This run uses the ASAP7 PDK with modified .lib files. The gates' delay, capacitance and power values were changed, so the results differ from those of the original ASAP7. The other PDK files (.lef, .gds, wire RC) are unchanged.

[src/rtl/sys_probe_scanner_if.sv]
// Observation/stream bundle for sys_probe_scanner: select/leds probe pair toward `system`
// plus the valid/ready capture stream toward the host logger.
interface sys_probe_scanner_if;
   logic [7:0]  SYS_output_sel;
   logic [26:0] SYS_leds;
   logic [31:0] PRB_data;
   logic        PRB_valid;
   logic        PRB_ready;

   modport master (
      output SYS_output_sel,
      output PRB_data,
      output PRB_valid,
      input  SYS_leds,
      input  PRB_ready
   );

   modport slave (
      input  SYS_output_sel,
      input  PRB_data,
      input  PRB_valid,
      output SYS_leds,
      output PRB_ready
   );
endinterface

[src/rtl/sys_probe_scanner.sv]
// Debug capture engine: sweeps SYS_output_sel, waits SETTLE cycles per code, snapshots
// SYS_leds into a back-pressured 32-bit stream word {sel[4:0], leds[26:0]}.
module sys_probe_scanner #(
   parameter int NUM_SEL = 8,
   parameter int SETTLE  = 2
) (
   input  logic SYS_clk,
   input  logic SYS_reset,
   input  logic PRB_start,
   input  logic PRB_continuous,
   input  logic PRB_abort,
   output logic PRB_busy,
   output logic PRB_done,
   sys_probe_scanner_if.master bus
);

   localparam int CNT_W = (SETTLE > 1) ? $clog2(SETTLE) : 1;

   typedef enum logic [1:0] {
      S_IDLE,
      S_SETTLE,
      S_SEND
   } state_t;

   state_t             r_state;
   state_t             w_next;
   logic [4:0]         r_sel;
   logic [CNT_W-1:0]   r_cnt;
   logic [31:0]        r_data;
   logic               r_done;
   logic               w_settled;
   logic               w_lastSel;
   logic               w_accept;
   logic               w_busy;
   logic               w_valid;

   assign w_settled = (r_cnt == CNT_W'(SETTLE - 1));
   assign w_lastSel = (r_sel == 5'(NUM_SEL - 1));
   assign w_accept  = (r_state == S_SEND) && bus.PRB_ready;

   always_ff @(posedge SYS_clk or negedge SYS_reset) begin
      if (!SYS_reset) begin
         r_state <= S_IDLE;
      end else begin
         r_state <= w_next;
      end
   end

   always_comb begin
      w_next = r_state;
      case (r_state)
         S_IDLE:   if (PRB_start) w_next = S_SETTLE;
         S_SETTLE: if (w_settled) w_next = S_SEND;
         S_SEND: begin
            if (w_accept) begin
               if (w_lastSel && !PRB_continuous) w_next = S_IDLE;
               else                              w_next = S_SETTLE;
            end
         end
         default:  w_next = S_IDLE;
      endcase
      // Abort outranks both start and accept.
      if (PRB_abort) w_next = S_IDLE;
   end

   always_comb begin
      w_busy  = (r_state != S_IDLE);
      w_valid = (r_state == S_SEND);
   end

   always_ff @(posedge SYS_clk or negedge SYS_reset) begin
      if (!SYS_reset) begin
         r_sel  <= '0;
         r_cnt  <= '0;
         r_data <= '0;
         r_done <= 1'b0;
      end else begin
         r_done <= 1'b0;
         if (PRB_abort) begin
            r_sel <= '0;
            r_cnt <= '0;
         end else begin
            case (r_state)
               S_IDLE: begin
                  if (PRB_start) begin
                     r_sel <= '0;
                     r_cnt <= '0;
                  end
               end
               S_SETTLE: begin
                  if (w_settled) begin
                     r_data <= {r_sel, bus.SYS_leds};
                     r_cnt  <= '0;
                  end else begin
                     r_cnt <= r_cnt + 1'b1;
                  end
               end
               S_SEND: begin
                  if (w_accept) begin
                     r_cnt <= '0;
                     if (w_lastSel) begin
                        r_sel  <= '0;
                        r_done <= 1'b1;
                     end else begin
                        r_sel <= r_sel + 1'b1;
                     end
                  end
               end
               default: begin
                  r_sel <= '0;
                  r_cnt <= '0;
               end
            endcase
         end
      end
   end

   assign bus.SYS_output_sel = {3'b000, r_sel};
   assign bus.PRB_data       = r_data;
   assign bus.PRB_valid      = w_valid;
   assign PRB_busy           = w_busy;
   assign PRB_done           = r_done;

endmodule

[src/flat_wrapper.sv]
// flat-port wrapper written by rule: the top's interface ports become plain ports
module sys_probe_scanner_flat 
#(
   parameter int NUM_SEL = 8,
   parameter int SETTLE  = 2
)
  (SYS_clk, SYS_reset, PRB_start, PRB_continuous, PRB_abort, PRB_busy, PRB_done, bus_SYS_output_sel, bus_PRB_data, bus_PRB_valid, bus_SYS_leds, bus_PRB_ready);
  sys_probe_scanner_if bus_i ();
  input  logic SYS_clk;
  input  logic SYS_reset;
  input  logic PRB_start;
  input  logic PRB_continuous;
  input  logic PRB_abort;
  output logic PRB_busy;
  output logic PRB_done;
  output wire logic [$bits(bus_i.SYS_output_sel)-1:0] bus_SYS_output_sel;
  output wire logic [$bits(bus_i.PRB_data)-1:0] bus_PRB_data;
  output wire logic [$bits(bus_i.PRB_valid)-1:0] bus_PRB_valid;
  input wire logic [$bits(bus_i.SYS_leds)-1:0] bus_SYS_leds;
  input wire logic [$bits(bus_i.PRB_ready)-1:0] bus_PRB_ready;
  assign bus_SYS_output_sel = bus_i.SYS_output_sel;
  assign bus_PRB_data = bus_i.PRB_data;
  assign bus_PRB_valid = bus_i.PRB_valid;
  assign bus_i.SYS_leds = bus_SYS_leds;
  assign bus_i.PRB_ready = bus_PRB_ready;
  sys_probe_scanner #(.NUM_SEL(NUM_SEL), .SETTLE(SETTLE)) u_core (.SYS_clk(SYS_clk), .SYS_reset(SYS_reset), .PRB_start(PRB_start), .PRB_continuous(PRB_continuous), .PRB_abort(PRB_abort), .PRB_busy(PRB_busy), .PRB_done(PRB_done), .bus(bus_i));
endmodule
[config.mk]
export PLATFORM = asap7
export DESIGN_NAME = sys_probe_scanner_flat
export DESIGN_NICKNAME = d
export VERILOG_FILES = /design/src/rtl/sys_probe_scanner_if.sv /design/src/rtl/sys_probe_scanner.sv /design/src/flat_wrapper.sv
export SDC_FILE = /design/constraint.sdc
export NUM_CORES = 1
export LEC_CHECK = 0
export BC_NLDM_LIB_FILES = /design/modified/asap7sc7p5t_AO_RVT_FF_nldm_211120.lib /design/modified/asap7sc7p5t_INVBUF_RVT_FF_nldm_220122.lib /design/modified/asap7sc7p5t_OA_RVT_FF_nldm_211120.lib /design/modified/asap7sc7p5t_SIMPLE_RVT_FF_nldm_211120.lib /design/modified/asap7sc7p5t_SEQ_RVT_FF_nldm_220123.lib
export BUFFER_PORTS_ARGS = -buffer_cell BUFx2_ASAP7_75t_R
export CORE_MARGIN = 1.5
export CORE_UTILIZATION = 47
export CORNER = BC
export DETAILED_ROUTE_END_ITERATION = 7
export GPL_TIMING_DRIVEN = 0
export PLACE_DENSITY = 0.77
export SLEW_MARGIN = 10
export SYNTH_ARGS = -nofsm -noshare
export SYNTH_HDL_FRONTEND = slang
export SYNTH_SLANG_ARGS = --single-unit
[constraint.sdc]
# times in ps, capacitances in fF
create_clock -name SYS_clk -period 140 [get_ports SYS_clk]
set_input_delay 14 -clock SYS_clk [delete_from_list [all_inputs] [get_ports SYS_clk]]
set_output_delay 14 -clock SYS_clk [all_outputs]
set_load 10 [all_outputs]
[asap7_excerpts/config.mk]
# From asap7/config.mk (excerpt)
# The design's config.mk overrides what is set with ?=.
export DONT_USE_CELLS          = *x1p*_ASAP7* *xp*_ASAP7*
export DONT_USE_CELLS          += SDF* ICG*
export PLACE_DENSITY ?= 0.60
export MIN_ROUTING_LAYER       ?= M2
export MIN_CLK_ROUTING_LAYER   ?= M4
export MAX_ROUTING_LAYER       ?= M7
[asap7_excerpts/tech.lef]
# From asap7/lef/asap7_tech_1x_201209.lef (excerpt)
LAYER M2
  TYPE ROUTING ;
  DIRECTION HORIZONTAL ;
  WIDTH 0.018 ;
  PITCH 0.045 0.036 ;
END M2
LAYER M3
  TYPE ROUTING ;
  DIRECTION VERTICAL ;
  PITCH 0.036 ;
  WIDTH 0.018 ;
END M3
LAYER M4
  TYPE ROUTING ;
  DIRECTION HORIZONTAL ;
  PITCH 0.048 ;
  WIDTH 0.024 ;
END M4
LAYER M5
  TYPE ROUTING ;
  DIRECTION VERTICAL ;
  PITCH 0.048 ;
  WIDTH 0.024 ;
END M5
LAYER M6
  TYPE ROUTING ;
  DIRECTION HORIZONTAL ;
  PITCH 0.064 ;
  WIDTH 0.032 ;
END M6
LAYER M7
  TYPE ROUTING ;
  DIRECTION VERTICAL ;
  PITCH 0.064 ;
  WIDTH 0.032 ;
  TYPE ROUTING ;
  DIRECTION VERTICAL ;
END M7
# From asap7/lef/asap7sc7p5t_28_R_1x_220121a.lef (excerpt)
SITE asap7sc7p5t
  CLASS CORE ;
  SIZE 0.054 BY 0.270 ;
END asap7sc7p5t
[asap7_excerpts/setRC.tcl]
# From asap7/setRC.tcl (excerpt)
# Resistance in kohm and capacitance in fF, per um of wire. Final timing uses extracted values instead.
set_layer_rc -layer M2 -resistance 4.62311E-02 -capacitance 1.84542E-01
set_layer_rc -layer M3 -resistance 3.63251E-02 -capacitance 1.53955E-01
set_layer_rc -layer M4 -resistance 2.03083E-02 -capacitance 1.89434E-01
set_layer_rc -layer M5 -resistance 1.93005E-02 -capacitance 1.71593E-01
set_layer_rc -layer M6 -resistance 1.18619E-02 -capacitance 1.76146E-01
set_layer_rc -layer M7 -resistance 1.25311E-02 -capacitance 1.47030E-01
set_wire_rc -signal -resistance 3.23151E-02 -capacitance 1.73323E-01
set_wire_rc -clock -resistance 5.13971E-02 -capacitance 1.44549E-01
[asap7_excerpts/modified/cells.lib]
/* Modified .lib (not the original ASAP7 values) */
/* An excerpt, not the whole library; the values are the modified ones that the flow read. It holds,
   for a selection of cell families, the type with the most total area after synthesis of run 1.
   Some cells of the worst setup path after layout of run 1 are included. Delay tables are given for
   some arcs of that path, cut to the rows and columns near its slews and loads. Where several
   tables fit an arc's edges, the slowest sets its delay; tables that set no delay on this path are
   left out. The other tables are samples, cut to their first index points. All files have the units
   and conditions of the first. Everything else is left out. */
/* /design/modified/asap7sc7p5t_AO_RVT_FF_nldm_211120.lib (modified) */
library (asap7sc7p5t_AO_RVT_FF_nldm_211120) {
  delay_model : table_lookup;
  capacitive_load_unit (1,ff);
  leakage_power_unit : "1pW";
  time_unit : "1ps";
  voltage_unit : "1V";
  nom_voltage : 0.77;
  lu_table_template (delay_template_7x7_x1) {
    variable_1 : input_net_transition;
    variable_2 : total_output_net_capacitance;
  }
  cell (AO31x2_ASAP7_75t_R) {
    area : 0.23328;
    leakage_power () {
      value : 144.568;
    }
    pin (Y) {
      direction : output;
      function : "(A1 * A2 * A3) + (B)";
      max_capacitance : 92.16;
      timing () {
        related_pin : "A1";
        timing_sense : positive_unate;
        timing_type : combinational;
        cell_rise (delay_template_7x7_x1) {
          index_1 ("5, 10, 20");
          index_2 ("1.44, 2.88");
          values ( \
            "14.9036, 17.3798", \
            "16.2586, 18.7353", \
            "18.6655, 21.1444" \
          );
        }
      }
    }
    pin (A1) {
      direction : input;
      capacitance : 1.24898;
    }
    pin (A2) {
      direction : input;
      capacitance : 1.16925;
    }
    pin (A3) {
      direction : input;
      capacitance : 1.15908;
    }
    pin (B) {
      direction : input;
      capacitance : 1.00593;
    }
  }
}
/* /design/modified/asap7sc7p5t_INVBUF_RVT_FF_nldm_220122.lib (modified) */
library (asap7sc7p5t_INVBUF_RVT_FF_nldm_211120) {
  lu_table_template (delay_template_7x7_x1) {
    variable_1 : input_net_transition;
    variable_2 : total_output_net_capacitance;
  }
  cell (BUFx12f_ASAP7_75t_R) {
    area : 0.26244;
    leakage_power () {
      value : 887.162;
    }
    pin (Y) {
      direction : output;
      function : "A";
      max_capacitance : 368.64;
    }
    pin (A) {
      direction : input;
      capacitance : 2.60175;
    }
  }
  cell (BUFx6f_ASAP7_75t_R) {
    area : 0.1458;
    pin (Y) {
      direction : output;
      function : "A";
      max_capacitance : 184.32;
      timing () {
        related_pin : "A";
        timing_sense : positive_unate;
        timing_type : combinational;
        cell_rise (delay_template_7x7_x1) {
          index_1 ("10, 20");
          index_2 ("5.76, 11.52");
          values ( \
            "12.5674, 15.1009", \
            "14.7901, 17.3345" \
          );
        }
        cell_fall (delay_template_7x7_x1) {
          index_1 ("10, 20");
          index_2 ("11.52, 23.04");
          values ( \
            "15.4382, 19.6595", \
            "18.0917, 22.3106" \
          );
        }
      }
    }
    pin (A) {
      direction : input;
      capacitance : 1.33316;
    }
  }
  cell (INVx1_ASAP7_75t_R) {
    area : 0.04374;
    leakage_power () {
      value : 28.3761;
    }
    pin (Y) {
      direction : output;
      function : "!A";
      max_capacitance : 46.08;
    }
    pin (A) {
      direction : input;
      capacitance : 0.704227;
    }
  }
  cell (INVx5_ASAP7_75t_R) {
    area : 0.10206;
    pin (Y) {
      direction : output;
      function : "!A";
      max_capacitance : 184.32;
      timing () {
        related_pin : "A";
        timing_sense : negative_unate;
        timing_type : combinational;
        cell_fall (delay_template_7x7_x1) {
          index_1 ("5, 10, 20");
          index_2 ("2.88, 5.76");
          values ( \
            "3.52297, 4.68445", \
            "4.34007, 5.82016", \
            "5.40975, 7.3961" \
          );
        }
      }
    }
    pin (A) {
      direction : input;
      capacitance : 3.32527;
    }
  }
}
/* /design/modified/asap7sc7p5t_OA_RVT_FF_nldm_211120.lib (modified) */
library (asap7sc7p5t_OA_RVT_FF_nldm_211120) {
  lu_table_template (delay_template_7x7_x1) {
    variable_1 : input_net_transition;
    variable_2 : total_output_net_capacitance;
  }
  power_lut_template (power_template_7x7_x1) {
    variable_1 : input_transition_time;
    variable_2 : total_output_net_capacitance;
  }
  cell (OA21x2_ASAP7_75t_R) {
    area : 0.10206;
    leakage_power () {
      value : 158.647;
    }
    pin (Y) {
      direction : output;
      function : "(A1 * B) + (A2 * B)";
      max_capacitance : 92.16;
      timing () {
        related_pin : "B";
        timing_sense : positive_unate;
        timing_type : combinational;
        when : "(A1 * !A2)";
        cell_rise (delay_template_7x7_x1) {
          index_1 ("10, 20");
          index_2 ("1.44, 2.88");
          values ( \
            "13.0254, 14.9629", \
            "14.388, 16.3227" \
          );
        }
      }
      internal_power () {
        related_pin : "B";
        when : "(!A1 * A2)";
        rise_power (power_template_7x7_x1) {
          index_1 ("5, 10");
          index_2 ("1.44, 2.88");
          values ( \
            "0.201201, 0.210512", \
            "0.195734, 0.204427" \
          );
        }
      }
    }
    pin (A1) {
      direction : input;
      capacitance : 0.655458;
    }
    pin (A2) {
      direction : input;
      capacitance : 0.687399;
    }
    pin (B) {
      direction : input;
      capacitance : 0.6745;
    }
  }
}
/* /design/modified/asap7sc7p5t_SIMPLE_RVT_FF_nldm_211120.lib (modified) */
library (asap7sc7p5t_SIMPLE_RVT_FF_nldm_250407) {
  lu_table_template (delay_template_7x7) {
    variable_1 : input_net_transition;
    variable_2 : total_output_net_capacitance;
  }
  power_lut_template (power_template_7x7) {
    variable_1 : input_transition_time;
    variable_2 : total_output_net_capacitance;
  }
  cell (AND3x1_ASAP7_75t_R) {
    area : 0.08748;
    cell_leakage_power : 77.3788;
    leakage_power () {
      value : 77.3788;
    }
    pin (Y) {
      direction : output;
      function : "(A * B * C)";
      max_capacitance : 46.08;
      timing () {
        related_pin : "A";
        timing_sense : positive_unate;
        timing_type : combinational;
        cell_rise (delay_template_7x7) {
          index_1 ("5, 10, 20");
          index_2 ("0.72, 1.44");
          values ( \
            "11.8655, 13.7939", \
            "12.8114, 14.7291", \
            "14.6865, 16.6143" \
          );
        }
      }
    }
    pin (A) {
      direction : input;
      capacitance : 0.725187;
    }
    pin (B) {
      direction : input;
      capacitance : 0.679816;
    }
    pin (C) {
      direction : input;
      capacitance : 0.716413;
    }
  }
  cell (NAND2x1_ASAP7_75t_R) {
    area : 0.08748;
    cell_leakage_power : 131.441;
    leakage_power () {
      value : 131.441;
    }
    pin (Y) {
      direction : output;
      function : "(!A) + (!B)";
      max_capacitance : 46.08;
      internal_power () {
        related_pin : "B";
        rise_power (power_template_7x7) {
          index_1 ("5, 10");
          index_2 ("0.72, 1.44");
          values ( \
            "0.233093, 0.254846", \
            "0.212594, 0.231467" \
          );
        }
      }
    }
    pin (A) {
      direction : input;
      capacitance : 1.00345;
    }
    pin (B) {
      direction : input;
      capacitance : 1.00491;
    }
  }
  cell (NAND2x2_ASAP7_75t_R) {
    area : 0.1458;
    pin (Y) {
      direction : output;
      function : "(!A) + (!B)";
      max_capacitance : 92.16;
      timing () {
        related_pin : "B";
        timing_sense : negative_unate;
        timing_type : combinational;
        cell_rise (delay_template_7x7) {
          index_1 ("5, 10, 20");
          index_2 ("1.44, 2.88");
          values ( \
            "5.83515, 7.76709", \
            "7.28913, 9.23855", \
            "9.35668, 11.9276" \
          );
        }
      }
    }
    pin (A) {
      direction : input;
      capacitance : 1.95215;
    }
    pin (B) {
      direction : input;
      capacitance : 2.06624;
    }
  }
  cell (NOR2x1_ASAP7_75t_R) {
    area : 0.08748;
    cell_leakage_power : 56.8824;
    leakage_power () {
      value : 56.8824;
    }
    pin (Y) {
      direction : output;
      function : "(!A * !B)";
      max_capacitance : 46.08;
      timing () {
        related_pin : "A";
        timing_sense : negative_unate;
        timing_type : combinational;
        cell_rise (delay_template_7x7) {
          index_1 ("5, 10");
          index_2 ("0.72, 1.44");
          values ( \
            "4.39324, 5.61638", \
            "5.18236, 6.44454" \
          );
        }
      }
    }
    pin (A) {
      direction : input;
      capacitance : 0.969602;
    }
    pin (B) {
      direction : input;
      capacitance : 0.982729;
    }
  }
  cell (OR3x1_ASAP7_75t_R) {
    area : 0.08748;
    cell_leakage_power : 85.9119;
    leakage_power () {
      value : 85.9119;
    }
    pin (Y) {
      direction : output;
      function : "(A) + (B) + (C)";
      max_capacitance : 46.08;
    }
    pin (A) {
      direction : input;
      capacitance : 0.634084;
    }
    pin (B) {
      direction : input;
      capacitance : 0.594791;
    }
    pin (C) {
      direction : input;
      capacitance : 0.62688;
    }
  }
  cell (OR4x1_ASAP7_75t_R) {
    area : 0.10206;
    pin (Y) {
      direction : output;
      function : "(A) + (B) + (C) + (D)";
      max_capacitance : 46.08;
      timing () {
        related_pin : "B";
        timing_sense : positive_unate;
        timing_type : combinational;
        cell_fall (delay_template_7x7) {
          index_1 ("5, 10, 20");
          index_2 ("0.72, 1.44");
          values ( \
            "18.0405, 20.2317", \
            "18.7612, 20.9466", \
            "20.3879, 22.5678" \
          );
        }
      }
    }
    pin (A) {
      direction : input;
      capacitance : 0.637222;
    }
    pin (B) {
      direction : input;
      capacitance : 0.595236;
    }
    pin (C) {
      direction : input;
      capacitance : 0.593964;
    }
    pin (D) {
      direction : input;
      capacitance : 0.61153;
    }
  }
  cell (TIEHIx1_ASAP7_75t_R) {
    area : 0.04374;
    cell_leakage_power : 1.36646;
    leakage_power () {
      value : 1.36646;
    }
    pin (H) {
      direction : output;
      function : "1";
    }
  }
}
/* /design/modified/asap7sc7p5t_SEQ_RVT_FF_nldm_220123.lib (modified) */
library (asap7sc7p5t_SEQ_RVT_FF_nldm_220123) {
  lu_table_template (delay_template_7x7) {
    variable_1 : input_net_transition;
    variable_2 : total_output_net_capacitance;
  }
  power_lut_template (passive_power_template_7x1) {
    variable_1 : input_transition_time;
  }
  cell (DFFASRHQNx1_ASAP7_75t_R) {
    area : 0.37908;
    leakage_power () {
      value : 183.044;
    }
    pin (QN) {
      direction : output;
      function : "IQN";
      max_capacitance : 46.08;
      timing () {
        related_pin : "CLK";
        timing_sense : non_unate;
        timing_type : rising_edge;
        cell_rise (delay_template_7x7) {
          index_1 ("10, 20, 40");
          index_2 ("0.72, 1.44");
          values ( \
            "36.9206, 40.321", \
            "39.5201, 42.9208", \
            "43.303, 46.6905" \
          );
        }
      }
    }
    pin (CLK) {
      direction : input;
      capacitance : 0.432711;
      internal_power () {
        when : "(!D * !RESETN * !SETN * !QN)";
        rise_power (passive_power_template_7x1) {
          index_1 ("5, 10");
          values ( \
            "0.42147, 0.415372" \
          );
        }
      }
    }
    pin (D) {
      direction : input;
      capacitance : 0.536149;
    }
    pin (RESETN) {
      direction : input;
      capacitance : 0.690502;
    }
    pin (SETN) {
      direction : input;
      capacitance : 1.00144;
    }
    ff (IQN,IQNN) {
      clear : "!SETN";
      clocked_on : "CLK";
      next_state : "!D";
      preset : "!RESETN";
    }
  }
}
# results with the modified .lib
# Cells and area after synthesis of run 1, for the excerpt's cell types
synth_cells_by_type:
  columns: ["cell", "n", "area_um2"]
  rows:
  - ["DFFASRHQNx1", 41, 15.542]
  - ["OA21x2", 35, 3.572]
  - ["NAND2x1", 35, 3.062]
  - ["INVx1", 44, 1.925]
  - ["BUFx12f", 3, 0.787]
  - ["AO31x2", 3, 0.700]
  - ["AND3x1", 6, 0.525]
  - ["OR3x1", 6, 0.525]
  - ["OR4x1", 3, 0.306]
  - ["BUFx6f", 2, 0.292]
  - ["NOR2x1", 3, 0.262]
  - ["INVx5", 1, 0.102]
  - ["TIEHIx1", 1, 0.044]
  - ["types not in the excerpt (13)", 25, 2.537]
  - ["all cells", 208, 30.181]

# Cell delays on the worst setup path of the routed design of run 1
# Extracted parasitics: loads include the wires, and delays are computed at the effective capacitance, not at the whole load.
layout_launch:
  kind: "reg2reg"
  launch_clock_arrival_ps: 33.1
layout_path_arcs:
  columns: ["cell", "pins", "edges", "wire_delay_in_ps", "input_slew_ps", "fanout", "output_load_fF", "cell_delay_ps", "out_arrival_ps"]
  rows:
  - ["DFFASRHQNx1", "CLK->QN", "rise->rise", 0.0, 22.4, 1, 1.41, 43.2, 76.2]
  - ["BUFx6f", "A->Y", "rise->rise", 0.1, 17.4, 3, 5.94, 14.1, 90.5]
  - ["INVx5", "A->Y", "rise->fall", 0.6, 8.6, 4, 3.69, 4.4, 95.5]
  - ["OR4x1", "B->Y", "fall->fall", 0.3, 5.4, 1, 1.42, 20.2, 115.9]
  - ["BUFx6f", "A->Y", "fall->fall", 0.1, 10.7, 8, 15.11, 16.2, 132.3]
  - ["BUFx12f", "A->Y", "fall->fall", 1.9, 16.2, 5, 11.23, 14.6, 148.7]
  - ["NAND2x2", "B->Y", "fall->rise", 1.7, 10.0, 1, 0.80, 6.4, 156.8]
  - ["OA21x2", "B->Y", "rise->rise", 0.1, 11.2, 1, 0.70, 12.2, 169.1]
layout_capture:
  arrival_ps: 169.1
  t_required_ps: 160.8
  path_slack_ps: -8.3

# results with the modified .lib
==> results.sh, run 1 <==
export IMPL_outcome="finished, violations left"
export IMPL_failed_checks="negative setup slack"
export IMPL_grt_max_degree=42
export IMPL_worst_slack_ps=-8.332
export IMPL_dp_slack_ps=-7.655
export IMPL_portBuffers=71
export IMPL_cp_end_kind="register"
export IMPL_clock_sinks=41
export IMPL_crit_top_cell="BUFx6f"
export IMPL_synth_cells=208
export IMPL_synth_yosys_warnings=1
export IMPL_hold_slack_ps=3.005
export IMPL_hpwl_um=490.2
export IMPL_slowest_stage="DFFASRHQNx1"
export IMPL_track_usage_pct=7.516
export IMPL_combPwrFrac_pct=53.9
export IMPL_critical_path_max_stage_delay_ps=43
export IMPL_ys_types=26
export IMPL_clk_path_buf_depth=2
export IMPL_powerDensity_nw_per_um2=58900
export IMPL_cts_tree="done"
export IMPL_row_count=29
export IMPL_nFillCells=323
export IMPL_synth_area_um2=30.18
export IMPL_cts_root_buffer="BUFx2"
export IMPL_cp_num_buf_inv=4
export IMPL_place_gp_congestion=0.5206
export IMPL_slew_violations=0
export IMPL_slew_headroom_pct=67.31
export IMPL_wl_um=721
export IMPL_ir_worst_vdd_mv=12.02
export IMPL_grt_pass1_vias=2472
export IMPL_hold_class="in2async"
export IMPL_worstMarginPinSlew_ps=104.6
export IMPL_yosysTopAreaCell="DFFASRHQNx1"
export IMPL_crit_type="reg2reg"
export IMPL_area_growth_pct=54.35
export IMPL_dr_pass1_iters=2
export IMPL_num_antenna_cells=0
export IMPL_clkLatencyLatePin_ps=33
export IMPL_yosysTopAreaCellShare_pct=51.50
export IMPL_rsz0062_at_grt="true"
export IMPL_max_freq_mhz=6742
export IMPL_vias_per_cell=5.448
export IMPL_maxCapViolations=0
export IMPL_reg2reg_setup_slack_ps=-8
export IMPL_yosysSeqAreaShare_pct=51.50
export IMPL_finalSetupViolCount=34
export IMPL_io_pins=76
export IMPL_final_nets=436
export IMPL_grt_pass1_wl_um=1193
export IMPL_syn_area_per_cell_um2=0.1451
export IMPL_crit_chain="BUFx6f, INVx5, OR4x1, BUFx6f, BUFx12f, NAND2x2, OA21x2"
export IMPL_clkSlewWorstSetupHoldPaths_ps=22
export IMPL_leakagePower_nw=40.76
export IMPL_power_share_clock_pct=9.8
export IMPL_switching_share_pct=42.14
export IMPL_period_share_pct=106.0
export IMPL_drt_initial_drc_count=24
export IMPL_core_area_um2=62.58
export IMPL_cp_top_family="buffers and inverters"
export IMPL_numCtsBuffers=5
export IMPL_drc=0
export IMPL_die_h_um=11.01
export IMPL_critPathMaxFanout=8
export IMPL_num_vias=2517
export IMPL_power_internal_mw=1.587
export IMPL_yosys_top_cells_area="DFFASRHQNx1, OA21x2, NAND2x1"
export IMPL_initial_core_util_pct=48.23
export IMPL_grt_ovfl_total=0
export IMPL_layout_drive_gt1_share_pct=55.94
export IMPL_die_w_um=11.01
export IMPL_required_ps=161
export IMPL_h_tree_depth=2
export IMPL_wl_per_cell_um=1.561
export IMPL_die_area_um2=121.3
export IMPL_fin_skew_ps=3.414
export IMPL_ant_nets=0
export IMPL_switchingPower_mw=1.156
export IMPL_hold_viol=0
export IMPL_startpoint_type="register"
export IMPL_period_minus_slack_ps=148.3
export IMPL_ys_seq_elements=41
export IMPL_seqPwrFrac_pct=36.3
export IMPL_crit_arrival_ps=169
state kept, by name, indices dropped and copies added, names as in the netlist:
signal and flops:
u_core.bus.PRB_data 32, u_core.r_sel 5, u_core.PRB_done 1, u_core.r_state 2, u_core.r_cnt 1
layer usage:
layer  GRT usage, %  vias up  wire [µm]
M7                0        -          0
M3            15.61      157        354
M1                -      992          -
M5            2.342        0         33
M6                0        0          0
M2            16.11     1328        271
M4            2.398       40         62
stage by stage:
| stage | instance area [µm²] | cells | power (mW) | setup TNS (ps) | util [%] |
|---|---|---|---|---|---|
| 6_report | 46.58 | 462 | 2.744 | -229.0 | 74.44 |
| 5_1_grt | 46.58 | 462 | 2.810 | -322.3 | 74.44 |
| 4_1_cts | 45.88 | 460 | 2.715 | -152.4 | 73.32 |
| 3_5_place_dp | 38.88 | 379 | 2.370 | -195.4 | 62.14 |
| 3_3_place_gp | 38.88 | 379 | 2.358 | -176.5 | 62.14 |
| 2_1_floorplan | 32.02 | 250 | 2.008 | -26.56 | - |
cell usage in the layout, fill, tap and decap left out, types with 2 or more instances in the layout:
master and n:
BUFx2 135, INVx1 44, NAND2x1 21, BUFx6f 6
AND4x1 3, BUFx3 20, TIEHIx1 41, AND3x1 6
BUFx12f 4, TIELOx1 3, AND2x2 2, AO31x2 3
OR4x1 3, AOI21x1 3, OR3x1 5, OA21x2 35
OR5x1 2, NOR2x1 3, NAND2x2 14, DFFASRHQNx1 41
final cells by class:
type	count	area (µm²)	area share, %
Sequential cell	41	15.54	33.36
Multi-Input combinational cell	107	11.63	24.98
Timing Repair Buffer	146	11.36	24.38
Inverter	45	2.027	4.351
Tie cell	44	1.925	4.131
Buffer	13	1.720	3.693
Tap cell	58	1.691	3.631
Clock buffer	7	0.6124	1.315
Clock inverter	1	0.07290	0.1565
cell usage after synthesis, drive strengths merged:
| library cell | n |
|---|---|
| AND2 | 2 |
| AND3 | 6 |
| AND4 | 3 |
| AND5 | 1 |
| AO21 | 1 |
| AO31 | 3 |
| AOI21 | 3 |
| BUF | 13 |
| DFFASRHQN | 41 |
| INV | 45 |
| NAND2 | 35 |
| NOR2 | 3 |
| NOR3 | 1 |
| OA21 | 35 |
| OA211 | 1 |
| OA31 | 1 |
| OR2 | 1 |
| OR3 | 6 |
| OR4 | 3 |
| OR5 | 2 |
| TIEHI | 1 |
| TIELO | 1 |
cells by family (layout without fill, tap and decap cells):
logic type	Yosys count	after routing	share of synthesized area, %
buffers and inverters	58	212	12.42
flip-flops	41	41	51.50
AND/OR/NAND/NOR	63	63	19.08
AO/OA/AOI/OAI	44	44	16.71
other	2	44	0.2899
path summary, 6_finish.rpt:
| check | end | startpoint | cells after the start |
|---|---|---|---|
| worst max-delay path | u_core.bus.PRB_data[22] | u_core.r_state[1] | 7 |
| worst max register to register | u_core.bus.PRB_data[22] | u_core.r_state[1] | 7 |
| worst min-delay path | u_core.bus.PRB_data[5] | SYS_reset | 2 |
| worst min register to register | u_core.bus.PRB_data[10] | u_core.bus.PRB_data[10] | 2 |
| min in group SYS_clk | u_core.bus.PRB_data[13] | bus_SYS_leds[13] | 4 |
| max in group asynchronous | u_core.bus.PRB_data[27] | SYS_reset | 2 |
power by group through the flow:
stage / clock [mW] / combinational (mW) / sequential (mW)
3_5_place_dp: 0 / 1.38 / 0.990
4_1_cts: 0.271 / 1.46 / 0.981
5_1_grt: 0.281 / 1.52 / 1.01
3_3_place_gp: 0 / 1.37 / 0.986
2_1_floorplan: 0 / 1.03 / 0.977
6_report: 0.268 / 1.48 / 0.997
repair_timing:
| action | CTS | global route |
|---|---|---|
| setup buffers | 13 | 2 |
| setup endpoints to repair | 33 | 38 |
| resized for setup | 14 | 12 |
| hold endpoints to repair | 71 | 0 |
| cloned | 1 | 0 |
| pin swaps | 0 | 1 |
| hold buffers | 59 | 0 |
Note: power is estimated with default switching activity, not from simulation.
==> run 2: changes to the inputs <==
--- a/config.mk
+++ b/config.mk
@@ -12,4 +12,5 @@
 export CORNER = BC
 export DETAILED_ROUTE_END_ITERATION = 7
+export GPL_ROUTABILITY_DRIVEN = 0
 export GPL_TIMING_DRIVEN = 0
 export PLACE_DENSITY = 0.77
==> constraint.sdc (replaced) <==
# times in ps, capacitances in fF
create_clock -name SYS_clk -period 140 [get_ports SYS_clk]
set_input_delay 0 -clock SYS_clk [delete_from_list [all_inputs] [get_ports SYS_clk]]
set_output_delay 0 -clock SYS_clk [all_outputs]
set_load 10 [all_outputs]
# results with the modified .lib
==> run 2 against run 1 <==
The run still ends with negative setup slack unresolved. Critical path type unchanged. Largest cell class unchanged. Via count is 4.7% higher. Total power up 0.78%. Die area stayed put. Sequential power barely moved. Flip-flop and latch count unchanged.
==> results.sh, run 2 (synthesis gave the netlist of run 1 again) <==
export IMPL_outcome="finished, violations left"
export IMPL_failed_checks="negative setup slack"
export IMPL_slew_headroom_pct=66.02
export IMPL_worst_slack_ps=-7.228
export IMPL_clock_sinks=41
export IMPL_die_area_um2=121.3
export IMPL_drc=0
export IMPL_finalSetupViolCount=32
export IMPL_max_freq_mhz=6792
export IMPL_hpwl_um=490.2
export IMPL_hold_viol=0
export IMPL_die_w_um=11.01
export IMPL_fin_skew_ps=3.074
export IMPL_largest_register_ffs=32
export IMPL_worstMarginPinSlew_ps=108.7
export IMPL_ir_worst_vdd_mv=11.58
export IMPL_critPathMaxFanout=9
export IMPL_dp_slack_ps=-7.655
export IMPL_clkLatencyLatePin_ps=33
export IMPL_utilization_pct=76.75
export IMPL_dr_pass1_iters=4
export IMPL_vias_per_cell=5.402
export IMPL_clk_path_buf_depth=2
export IMPL_layout_drive_gt1_share_pct=57.91
export IMPL_grt_max_degree=42
export IMPL_cp_end_kind="register"
export IMPL_numCtsBuffers=5
export IMPL_crit_arrival_ps=168
export IMPL_die_h_um=11.01
export IMPL_portBuffers=71
export IMPL_mostFrequentLayoutCell="BUFx2"
export IMPL_crit_type="reg2reg"
export IMPL_final_nets=462
export IMPL_clkSlewWorstSetupHoldPaths_ps=22
export IMPL_hold_class="in2reg"
export IMPL_ant_nets=0
export IMPL_required_ps=161
export IMPL_track_usage_pct=8.025
export IMPL_num_antenna_cells=0
export IMPL_row_count=29
export IMPL_wl_per_cell_um=1.607
export IMPL_num_vias=2636
export IMPL_grt_ovfl_total=0
export IMPL_io_pins=76
export IMPL_startpoint_type="register"
export IMPL_initial_core_util_pct=48.23
export IMPL_rsz0062_at_grt="true"
export IMPL_layout_common_cells="BUFx2, INVx1, DFFASRHQNx1, TIEHIx1, OA21x2"
export IMPL_drt_initial_drc_count=34
export IMPL_powerDensity_nw_per_um2=57580
export IMPL_area_growth_pct=59.13
export IMPL_maxCapViolations=0
export IMPL_cts_root_buffer="BUFx2"
export IMPL_slew_violations=0
export IMPL_h_tree_depth=2
export IMPL_leakagePower_nw=40.80
export IMPL_wl_um=784
export IMPL_hold_slack_ps=4.336
export IMPL_cts_tree="done"
export IMPL_period_minus_slack_ps=147.2
export IMPL_period_share_pct=105.2
export IMPL_grt_pass1_wl_um=1268
export IMPL_grt_pass1_vias=2616
export IMPL_final_area_um2=48.03
export IMPL_place_area_um2=38.88
export IMPL_core_area_um2=62.58
## run 2: cell count changes in the layout (fill, tap and decap cells not counted)
cell	before	now
NAND2x2	14	11
BUFx2	135	170
BUFx6f	6	3
BUFx3	20	13
NAND2x1	21	24
BUFx4f	0	1
## run 2: where the power goes
group | switching, mW | internal, mW | total (mW) | leakage (nW)
clock network | 0.130 | 0.138 | 0.267 | 0.745
registers | 0.147 | 0.848 | 0.995 | 4.68
logic | 0.890 | 0.613 | 1.50 | 35.4
## run 2: routing by layer
layer	track usage [%]	vias to the layer above	wire (µm)
M1	-	1044	-
M2	17.01	1375	287
M3	17.25	175	402
M4	2.398	42	62
M5	2.105	0	31
M6	0	0	0
M7	0	-	0
## run 2: repair_timing
item | 4_1_cts | 5_1_grt
endpoints found under the setup margin | 30 | 35
gates resized for setup | 8 | 10
setup buffers | 8 | 1
hold buffers | 90 | 1
endpoints found under the hold margin | 77 | 1
cloned | 1 | 0
## run 2: path summary, 6_finish.rpt
path	cells past startpoint	endpoint	startpoint	slack [ps]
setup / recovery	7	u_core.bus.PRB_data[6]	u_core.r_state[1]	-7
max in group asynchronous	4	u_core.PRB_done	SYS_reset	105
setup reg to reg	7	u_core.bus.PRB_data[6]	u_core.r_state[1]	-7
min in group asynchronous	4	u_core.bus.PRB_data[5]	SYS_reset	8
hold / removal	5	u_core.bus.PRB_data[16]	bus_SYS_leds[16]	4
hold reg to reg	2	u_core.bus.PRB_data[10]	u_core.bus.PRB_data[10]	43
## run 2: worst max-delay path, stage by stage (launching register included)
cell and delay [ps]:
DFFASRHQNx1 43, BUFx6f 13, INVx5 4, OR4x1 20
BUFx6f 16, BUFx12f 14, NAND2x1 7, OA21x2 13
## run 2: per-stage QoR
stage          setup TNS, ps  power, mW  cells
3_3_place_gp          -176.5      2.358    379
5_1_grt               -269.1      2.829    488
3_5_place_dp          -195.4      2.370    379
2_1_floorplan         -26.56      2.008    250
6_report              -183.3      2.765    488
4_1_cts               -116.3      2.731    486
## run 2: area by class of cell
| class | instances | area (µm²) |
|---|---|---|
| clock buffer | 7 | 0.6124 |
| timing repair buffer | 172 | 12.98 |
| inverter | 45 | 2.027 |
| fill | 287 | 14.55 |
| tie | 44 | 1.925 |
| clock inverter | 1 | 0.07290 |
| multi-input combinational | 107 | 11.46 |
| tap | 58 | 1.691 |
| sequential | 41 | 15.54 |
| buffer | 13 | 1.720 |
==> run 3: changes to the inputs <==
REMOVE_ABC_BUFFERS = 1   (was not set)
# results with the modified .lib
==> run 3 against run 2 <==
The flow finishes with violations (negative hold slack, negative setup slack). Final cell count decreased by 0.20%. Worst hold slack got worse by 7.4 ps. Global-route usage decreased by 0.062 points. First-iteration DRC count increased by 94%. Fmax decreased by 5.1%. Clock-buffer cell count increased by 1. Flip-flop and latch count unchanged. Critical endpoint is now u_core.bus.PRB_data[19]. Largest cell class unchanged. Largest power group unchanged. Highest routed layer unchanged.
==> results.sh, run 3 (synthesis gave the netlist of run 1 again) <==
export IMPL_slew_violations=0
export IMPL_crit_type="reg2reg"
export IMPL_tns_ps=-376.1
export IMPL_drt_initial_drc_count=66
export IMPL_clk_path_buf_depth=2
export IMPL_hpwl_um=456.4
export IMPL_maxCapViolations=0
export IMPL_clock_sinks=41
export IMPL_powerDensity_nw_per_um2=57560
export IMPL_mostFrequentLayoutCell="BUFx2"
export IMPL_wl_m3_um=391
export IMPL_wl_m4_um=74
export IMPL_ir_worst_vdd_mv=10.59
export IMPL_clkSlewWorstSetupHoldPaths_ps=22
export IMPL_clkLatencyLatePin_ps=32
export IMPL_dpl_cell_count=369
export IMPL_vias_per_cell=5.618
export IMPL_finalSetupViolCount=39
export IMPL_period_share_pct=110.8
export IMPL_grt_pass1_wl_um=1264
export IMPL_rsz0062_at_grt="true"
export IMPL_final_nets=461
export IMPL_hold_slack_ps=-3.034
export IMPL_wl_um=804
export IMPL_worstMarginPinSlew_ps=111.8
export IMPL_layoutNonFillerInstCount=487
export IMPL_dr_pass1_iters=3
export IMPL_die_area_um2=121.3
export IMPL_ant_nets=0
export IMPL_numCtsBuffers=5
export IMPL_die_w_um=11.01
export IMPL_crit_arrival_ps=177
export IMPL_hold_class="in2async"
export IMPL_utilization_pct=77.84
export IMPL_required_ps=162
export IMPL_die_h_um=11.01
export IMPL_largest_register_ffs=32
export IMPL_track_usage_pct=7.964
export IMPL_core_area_um2=62.58
export IMPL_row_count=29
export IMPL_nFillCells=283
export IMPL_fin_skew_ps=2.263
export IMPL_grt_ovfl_total=0
export IMPL_layout_common_cells="BUFx2, INVx1, DFFASRHQNx1, TIEHIx1, OA21x2"
export IMPL_grt_max_degree=42
export IMPL_max_freq_mhz=6449
export IMPL_cts_tree="done"
export IMPL_portBuffers=72
export IMPL_critPathMaxFanout=7
export IMPL_initial_core_util_pct=48.23
export IMPL_h_tree_depth=2
export IMPL_hold_viol=2
export IMPL_num_antenna_cells=0
export IMPL_leakagePower_nw=43.22
export IMPL_outcome="finished, violations left"
export IMPL_startpoint_type="register"
export IMPL_io_pins=76
export IMPL_wl_m2_um=305
export IMPL_cp_end_kind="register"
export IMPL_failed_checks="negative hold slack, negative setup slack"
export IMPL_layout_drive_gt1_share_pct=60.37
export IMPL_slew_headroom_pct=65.08
export IMPL_drc=0
export IMPL_grt_pass1_vias=2584
export IMPL_wl_per_cell_um=1.651
export IMPL_area_growth_pct=61.40
export IMPL_num_vias=2736
export IMPL_cts_root_buffer="BUFx2"
export IMPL_period_minus_slack_ps=155.1
export IMPL_worst_slack_ps=-15.06
-- run 3: per-layer routing --
layer  GRT usage [%]  vias to the layer above  share of wire [%]
M7                 0                        -                  0
M6                 0                        0                  0
M5             2.342                        0                4.0
M4             2.201                       40                9.2
M3             15.81                      178                 49
M2             18.38                     1476                 38
M1                 -                     1042                  -
-- run 3: final timing paths --
path                                              start                 endpoint  slack (ps)  depth (start not counted)
max in group asynchronous                     SYS_reset  u_core.bus.PRB_data[27]         115                          3
worst max-delay path                  u_core.r_state[1]  u_core.bus.PRB_data[19]         -15                          6
worst min register to register  u_core.bus.PRB_data[23]  u_core.bus.PRB_data[23]          43                          2
worst max register to register        u_core.r_state[1]  u_core.bus.PRB_data[19]         -15                          6
min in group SYS_clk                   bus_SYS_leds[20]  u_core.bus.PRB_data[20]           5                          5
worst min-delay path                          SYS_reset  u_core.bus.PRB_data[22]          -3                          3
-- run 3: where the power goes --
group | internal [mW] | switching, mW | total (mW)
logic | 0.620 | 0.887 | 1.51
registers | 0.848 | 0.160 | 1.01
clock network | 0.160 | 0.130 | 0.290
total | 1.63 | 1.18 | 2.80
-- run 3: worst max-delay path, stage by stage (launching register included) --
cell and delay [ps]:
DFFASRHQNx1 54, INVx5 5, OR4x2 30, BUFx6f 15, BUFx16f 14, NAND2x1 8, OA21x2 13
-- run 3: what timing repair did --
action / 4_1_cts / 5_1_grt
setup buffers: 14 / 4
pin swaps: 2 / 4
gates cloned: 5 / 0
hold buffers: 90 / 0
resized for setup: 28 / 10
hold endpoints to repair: 77 / 0
setup endpoints to repair: 39 / 38
-- run 3: stage by stage --
step	hold slack [ps]	setup WS (ps)	total power, mW	area (µm²)
after detailed placement	11.53	-63.85	2.354	37.82
after global routing	1.758	-18.24	2.866	48.71
final	-3.034	-15.06	2.804	48.71
after CTS	1.729	-11.10	2.765	48.19
after global placement	11.41	-127.6	2.341	37.24
after floorplan	-16.23	-101.8	1.990	30.30
-- run 3: area by class of cell --
| class | instances | area [µm²] | area share [%] |
|---|---|---|---|
| inverters | 45 | 2.041 | 4.190 |
| well taps | 58 | 1.691 | 3.472 |
| repair buffers | 184 | 14.87 | 30.53 |
| clock buffers | 8 | 0.7290 | 1.497 |
| flip-flops and latches | 41 | 15.54 | 31.91 |
| multi-input cells | 107 | 11.91 | 24.45 |
| tie cells | 44 | 1.925 | 3.951 |
